## config.mk

```make
export PLATFORM = ihp-sg13g2
export DESIGN_NAME = vector_writeback_unit_flat
export DESIGN_NICKNAME = d
export VERILOG_FILES = /design/src/rtl/dragonfang_pkg.sv /design/src/rtl/vector_writeback_unit_if.sv /design/src/rtl/vector_writeback_fifo.sv /design/src/rtl/vector_writeback_unit.sv /design/src/flat_wrapper.sv
export SDC_FILE = /design/constraint.sdc
export NUM_CORES = 1
export LEC_CHECK = 0
export BUFFER_PORTS_ARGS = -buffer_cell sg13g2_buf_2
export CORE_ASPECT_RATIO = 0.6
export CORE_UTILIZATION = 52
export CTS_CLUSTER_DIAMETER = 50
export DETAILED_ROUTE_END_ITERATION = 8
export PLACE_DENSITY = 0.75
export RECOVER_POWER = 25
export SYNTH_ARGS = -nofsm -noshare
export SYNTH_HDL_FRONTEND = slang
export SYNTH_HIERARCHICAL = 1
export SYNTH_SLANG_ARGS = --single-unit
```

## constraint.sdc

```tcl
create_clock -name clock -period 3 [get_ports clock]
set_clock_uncertainty 0.1 [all_clocks]
set_input_delay 0.15 -clock clock [delete_from_list [all_inputs] [get_ports clock]]
set_output_delay 0.15 -clock clock [all_outputs]
set_load 0.02 [all_outputs]
```

## src/rtl/dragonfang_pkg.sv

```systemverilog
// Shared dragonfang types: the execution-result packet and the writeback buffer entry.
package dragonfang_pkg;

    localparam int VWB_DEPTH  = 4;
    localparam int VWB_ADDR_W = 5;
    localparam int VWB_DATA_W = 128;

    typedef struct packed {
        logic                  valid;
        logic [VWB_ADDR_W-1:0] destination;
        logic [VWB_DATA_W-1:0] data;
    } data_packet_t;

    typedef struct packed {
        logic [VWB_ADDR_W-1:0] destination;
        logic [VWB_DATA_W-1:0] data;
    } vwb_entry_t;

endpackage

```

## src/rtl/vector_writeback_unit_if.sv

```systemverilog
// VRF write-port handshake between the writeback unit (master) and the register file (slave).
interface vector_writeback_unit_if
    import dragonfang_pkg::*;
#(
    parameter int ADDR_W = VWB_ADDR_W,
    parameter int DATA_W = VWB_DATA_W
);

    logic              vrf_write_enable;
    logic [ADDR_W-1:0] vrf_write_address;
    logic [DATA_W-1:0] vrf_write_data;
    logic              vrf_write_ready;

    modport master (
        output vrf_write_enable,
        output vrf_write_address,
        output vrf_write_data,
        input  vrf_write_ready
    );

    modport slave (
        input  vrf_write_enable,
        input  vrf_write_address,
        input  vrf_write_data,
        output vrf_write_ready
    );

endinterface

```

## src/rtl/vector_writeback_fifo.sv

```systemverilog
// Generic DEPTH x vwb_entry_t FIFO; head entry is read combinationally from registered storage.
module vector_writeback_fifo
    import dragonfang_pkg::*;
#(
    parameter int DEPTH   = VWB_DEPTH,
    parameter int PTR_W   = $clog2(DEPTH),
    parameter int COUNT_W = $clog2(DEPTH) + 1
) (
    input  logic               clock,
    input  logic               reset,
    input  logic               push,
    input  vwb_entry_t         push_entry,
    input  logic               pop,
    output vwb_entry_t         head_entry,
    output logic               full,
    output logic               empty,
    output logic [COUNT_W-1:0] count
);

    vwb_entry_t       storage [DEPTH];
    logic [PTR_W-1:0] write_pointer;
    logic [PTR_W-1:0] read_pointer;
    logic             do_push;
    logic             do_pop;

    assign empty      = (count == '0);
    assign full       = (count == COUNT_W'(DEPTH));
    assign do_pop     = pop && !empty;
    // A full FIFO still accepts a push when the head leaves in the same cycle.
    assign do_push    = push && (!full || do_pop);
    assign head_entry = storage[read_pointer];

    // NOTE: sequential state uses non-blocking assignments so every flop samples pre-edge values.
    always_ff @(posedge clock or posedge reset) begin
        if (reset) begin
            write_pointer <= '0;
            read_pointer  <= '0;
            count         <= '0;
        end else begin
            if (do_push) write_pointer <= write_pointer + 1'b1;
            if (do_pop)  read_pointer  <= read_pointer + 1'b1;
            case ({do_push, do_pop})
                2'b10:   count <= count + 1'b1;
                2'b01:   count <= count - 1'b1;
                default: count <= count;
            endcase
        end
    end

    // NOTE: storage is deliberately not reset; unwritten slots are never visible because empty gates the outputs.
    always_ff @(posedge clock) begin
        if (do_push) storage[write_pointer] <= push_entry;
    end

endmodule

```

## src/rtl/vector_writeback_unit.sv

```systemverilog
// Buffers execution results and drains them into the VRF write port; regenerates the bypass packet.
// Optional VWB_CUT_THROUGH_EN: an empty buffer forwards a result straight to a ready VRF port.
module vector_writeback_unit
    import dragonfang_pkg::*;
#(
    parameter int DEPTH           = VWB_DEPTH,
    parameter int ADDR_W          = VWB_ADDR_W,
    parameter int DATA_W          = VWB_DATA_W,
    parameter int STALL_THRESHOLD = DEPTH - 1
) (
    input  logic                           clock,
    input  logic                           reset,
    input  data_packet_t                   result_port,
    vector_writeback_unit_if.master        vrf,
    output data_packet_t                   bypass_port,
    output logic                           stall_request,
    output logic                           overflow_error
);

    localparam int COUNT_W = $clog2(DEPTH) + 1;

    vwb_entry_t         head_entry;
    vwb_entry_t         commit_entry;
    logic               fifo_full;
    logic               fifo_empty;
    logic [COUNT_W-1:0] fifo_count;
    logic               push;
    logic               pop;
    logic               write_valid;
    logic               commit;
    logic               dropped;

    vector_writeback_fifo #(
        .DEPTH (DEPTH)
    ) u_fifo (
        .clock      (clock),
        .reset      (reset),
        .push       (push),
        .push_entry ('{destination: result_port.destination, data: result_port.data}),
        .pop        (pop),
        .head_entry (head_entry),
        .full       (fifo_full),
        .empty      (fifo_empty),
        .count      (fifo_count)
    );

    // NOTE: every always_comb output gets a default first so no path can infer a latch.
    always_comb begin
        commit_entry = head_entry;
        write_valid  = !fifo_empty;
        push         = result_port.valid;
`ifdef VWB_CUT_THROUGH_EN
        if (fifo_empty && result_port.valid) begin
            commit_entry = '{destination: result_port.destination, data: result_port.data};
            write_valid  = 1'b1;
            push         = !vrf.vrf_write_ready;
        end
`endif
    end

    assign pop     = !fifo_empty && vrf.vrf_write_ready;
    assign commit  = write_valid && vrf.vrf_write_ready;
    assign dropped = result_port.valid && fifo_full && !pop;

    assign vrf.vrf_write_enable  = write_valid;
    assign vrf.vrf_write_address = write_valid ? ADDR_W'(commit_entry.destination) : '0;
    assign vrf.vrf_write_data    = write_valid ? DATA_W'(commit_entry.data) : '0;

    assign stall_request = (fifo_count >= COUNT_W'(STALL_THRESHOLD));

    // Bypass is valid only for the cycle after a commit; fields hold afterwards.
    always_ff @(posedge clock or posedge reset) begin
        if (reset) begin
            bypass_port <= '0;
        end else if (commit) begin
            bypass_port <= '{valid: 1'b1, destination: commit_entry.destination, data: commit_entry.data};
        end else begin
            bypass_port.valid <= 1'b0;
        end
    end

    always_ff @(posedge clock or posedge reset) begin
        if (reset)        overflow_error <= 1'b0;
        else if (dropped) overflow_error <= 1'b1;
    end

endmodule

```

## src/flat_wrapper.sv

```systemverilog
// flat-port wrapper written by rule: the top's interface ports become plain ports
module vector_writeback_unit_flat import dragonfang_pkg::*;
#(
    parameter int DEPTH           = VWB_DEPTH,
    parameter int ADDR_W          = VWB_ADDR_W,
    parameter int DATA_W          = VWB_DATA_W,
    parameter int STALL_THRESHOLD = DEPTH - 1
)
  (clock, reset, result_port, bypass_port, stall_request, overflow_error, vrf_vrf_write_enable, vrf_vrf_write_address, vrf_vrf_write_data, vrf_vrf_write_ready);
  vector_writeback_unit_if #(.ADDR_W(ADDR_W), .DATA_W(DATA_W)) vrf_i ();
  input  logic clock;
  input  logic reset;
  input  data_packet_t result_port;
  output data_packet_t bypass_port;
  output logic stall_request;
  output logic overflow_error;
  output wire logic [$bits(vrf_i.vrf_write_enable)-1:0] vrf_vrf_write_enable;
  output wire logic [$bits(vrf_i.vrf_write_address)-1:0] vrf_vrf_write_address;
  output wire logic [$bits(vrf_i.vrf_write_data)-1:0] vrf_vrf_write_data;
  input wire logic [$bits(vrf_i.vrf_write_ready)-1:0] vrf_vrf_write_ready;
  assign vrf_vrf_write_enable = vrf_i.vrf_write_enable;
  assign vrf_vrf_write_address = vrf_i.vrf_write_address;
  assign vrf_vrf_write_data = vrf_i.vrf_write_data;
  assign vrf_i.vrf_write_ready = vrf_vrf_write_ready;
  vector_writeback_unit #(.DEPTH(DEPTH), .ADDR_W(ADDR_W), .DATA_W(DATA_W), .STALL_THRESHOLD(STALL_THRESHOLD)) u_core (.clock(clock), .reset(reset), .result_port(result_port), .vrf(vrf_i), .bypass_port(bypass_port), .stall_request(stall_request), .overflow_error(overflow_error));
endmodule
```

==> impl_metrics.sql <==
INSERT INTO impl_metrics (metric_group, metric, value, unit) VALUES
('outcome', 'status', 'finished with violations', ''),
('outcome', 'violations', 'fanout limit', ''),
('setup_path', 'critical_path.startpoint', 'u_core/u_fifo/count[0]', ''),
('timing', 'number_of_hold_violations_in_the_final_report', '0', ''),
('drt', 'route.detailed.drc', '0', ''),
('floorplan', 'die_width', '452', 'um'),
('floorplan', 'floorplan.core_area', '102000', 'um^2'),
('clock_tree', 'cts.reportedPaths.clkPinSlew', '20', 'ps'),
('clock_tree', 'clkLatencyLatePin', '330', 'ps'),
('clock_tree', 'htree_levels', '4', ''),
('timing', 'maxSlewHeadroom', '63.0', '%'),
('power_and_ir_drop', 'irDropWorstVdd', '18700', 'uV'),
('timing', 'slew_viol_final', '0', ''),
('setup_path', 'timing.critical_path.to_type', 'flip-flop', ''),
('global_route', 'globalRoute.totalOverflow', '0', ''),
('setup_path', 'crit-reg2reg-capture', 'u_core/u_fifo/storage[2][109]', ''),
('setup_path', 'worst-r2r-cell-count', '8', ''),
('timing', 'slew_at_the_pin_with_the_worst_max_slew_slack', '927', 'ps'),
('setup_path', 'setup.reg_to_reg.worst_slack', '370', 'ps'),
('place', 'io_port_bufs', '406', ''),
('timing', 'fmaxAchievable', '381', 'MHz'),
('timing', 'rsz0062_at_grt', 'no', ''),
('timing', 'final.setup.tns', '0', 'ps'),
('logic_synthesis', 'yosys_warnings', '5', ''),
('setup_path', 'worst_setup_path_endpoint', 'u_core/u_fifo/storage[2][109]', ''),
('global_route', 'grt_max_degree', '17', ''),
('power_and_ir_drop', 'finalPower', '42400', 'uW'),
('global_route', 'grt_util_all_layers', '10.1', '%'),
('timing', 'final.period_utilization', '87.5', '%'),
('global_route', 'grt_util_metal4', '0.0293', '%'),
('setup_path', 'critical_path.reg2reg.startpoint', 'u_core/u_fifo/count[0]', ''),
('timing', 'setup_viol', '0', ''),
('global_route', 'grt_pass1_wl', '154000', 'um'),
('clock_tree', 'clock_path_buffers', '3', ''),
('drt', 'vias', '17653', ''),
('clock_tree', 'cts-root-buf', 'sg13g2_buf_16', ''),
('floorplan', 'design.portCount', '407', ''),
('floorplan', 'rows', '65', ''),
('drt', 'detail-route-antenna-nets', '0', ''),
('logic_synthesis', 'ys_types', '27', ''),
('floorplan', 'dieHeight', '285', 'um'),
('place', 'hpwlAfterDp', '77000', 'um'),
('clock_tree', 'clock_sinks', '674', ''),
('setup_path', 'worst-endpoint-arrival', '2730', 'ps'),
('place', 'gp_routability_congestion', '0.513', ''),
('logic_synthesis', 'synthesis.instances', '1778', ''),
('drt', 'drt_iter0_markers', '631', ''),
('drt', 'detailroute.wirelength.metal3', '44600', 'um'),
('setup_path', 'cp_max_fo', '8', ''),
('global_route', 'grt_pass1_vias', '20039', ''),
('global_route', 'antenna_found_initial', '0', ''),
('min_path', 'hold_crit_class', 'primary input to asynchronous set/reset pin', ''),
('drt', 'detailed_routed_wire_length_on_metal4', '732', 'um'),
('timing', 'fanout_violations', '1', ''),
('global_route', 'grt_use_metal3', '16.4', '%'),
('drt', 'detailedRoute.firstPassIterationCount', '4', ''),
('timing', 'fin_ws', '374', 'ps'),
('floorplan', 'floorplan.tapcells', '0', ''),
('timing', 'final_critical_period', '2630', 'ps'),
('global_route', 'gr-max-usage-layer', 'Metal2', ''),
('drt', 'finalWirelength', '102000', 'um'),
('layout', 'postLayoutCoreUtil', '66.8', '%'),
('job', 'max_cap_violations', '0', ''),
('layout', 'fillCellCount', '4346', ''),
('logic_synthesis', 'syn_area', '54100', 'um^2'),
('place', 'dp_worst_setup_slack', '349', 'ps'),
('clock_tree', 'numCtsBuffers', '108', ''),
('floorplan', 'die_area', '129000', 'um^2'),
('layout', 'final_common_cell', 'sg13g2_dfrbpq_1', ''),
('clock_tree', 'cts_tree', 'built', ''),
('setup_path', 'start_kind', 'flip-flop', '');
repair_timing:
item | in CTS | in global routing
gates resized for setup | 0 | 1
setup buffers | 0 | 0
endpoints found under the hold margin | 533 | 0
setup endpoints to repair | 0 | 6
hold buffers | 134 | 0
logic make-up after synthesis:
group / count (synthesis) / synth area share (%)
mux: 798 / 31.6
flops: 674 / 61.0
simple gates: 156 / 2.65
buf+inv: 133 / 4.38
compound gates: 11 / 0.191
xor+xnor: 5 / 0.134
other cells: 1 / 0.0134
synthesized netlist by cell type (all sizes together):
cell type | instances | area, um^2
xor2 | 2 | 29.0
o21ai | 7 | 63.5
or4 | 1 | 14.5
nor3 | 4 | 43.5
mux4 | 133 | 5070
nor4 | 1 | 10.9
inv | 7 | 38.1
mux2 | 665 | 12100
tiehi | 1 | 7.26
nand2 | 3 | 21.8
dfrbpq | 674 | 33000
nand2b | 3 | 32.7
a21oi | 3 | 27.2
a21o | 1 | 12.7
nand4 | 1 | 10.9
nand3b | 3 | 38.1
nor2b | 135 | 1230
nor2 | 5 | 36.3
buf | 126 | 2330
xnor2 | 3 | 43.5
worst max-delay path, stage by stage (launching register included):
cell and delay, ps:
sg13g2_dfrbpq_1 280, sg13g2_nor3_2 150, sg13g2_nor2b_2 120, sg13g2_nor3_2 100
sg13g2_nor4_1 720, sg13g2_buf_1 340, sg13g2_buf_1 240, sg13g2_buf_1 250
sg13g2_mux2_1 220
sequential cells by signal (all words and copies together), names as in the netlist:
signal,flops
u_core/bypass_port,134
u_core/u_fifo/write_pointer,2
u_core/u_fifo/read_pointer,2
u_core/overflow_error,1
u_core/u_fifo/storage,532
u_core/u_fifo/count,3
where the power goes:
group / total [uW] / switching, uW / internal (uW)
clock network: 8370 / 2790 / 5570
registers: 20100 / 1580 / 18500
logic: 13900 / 6290 / 7600
worst min-delay path by stage:
stage                                from                             to  slack [ps]  cells after the start
finish                              reset         u_core/u_fifo/count[2]         120                      2
global route                        reset         u_core/u_fifo/count[0]          60                      2
CTS                                 reset  u_core/u_fifo/read_pointer[1]          30                      2
detailed placement  u_core/overflow_error          u_core/overflow_error         190                      2
global placement    u_core/overflow_error          u_core/overflow_error         180                      2
floorplan                result_port[133]          u_core/overflow_error         160                      2
layout make-up:
| type | instances | area (um^2) | share of cell area (%) |
|---|---|---|---|
| clock buffers | 116 | 5200 | 7.60 |
| clock inverters | 24 | 169 | 0.247 |
| inverters | 7 | 38.1 | 0.0558 |
| multi-input cells | 970 | 18800 | 27.4 |
| flip-flops and latches | 674 | 33000 | 48.3 |
| tie cells | 532 | 3860 | 5.65 |
| repair buffers | 763 | 7300 | 10.7 |
per-layer routing:
| layer | vias to the layer above | share of wire (%) |
|---|---|---|
| Metal3 | 106 | 44 |
| Metal2 | 8306 | 56 |
| Metal1 | 9241 | - |
| Metal4 | 0 | 0.72 |
| Metal5 | - | 0 |
per-stage QoR:
stage               instances  hold WS (ps)  cell area [um^2]
floorplan                2309           155             58000
global placement         2812           184             61000
detailed placement       2812           186             61000
CTS                      3086          31.3             68600
global route             3086          58.6             68300
finish                   3086           117             68300
Note: power is estimated with default switching activity, not from simulation.
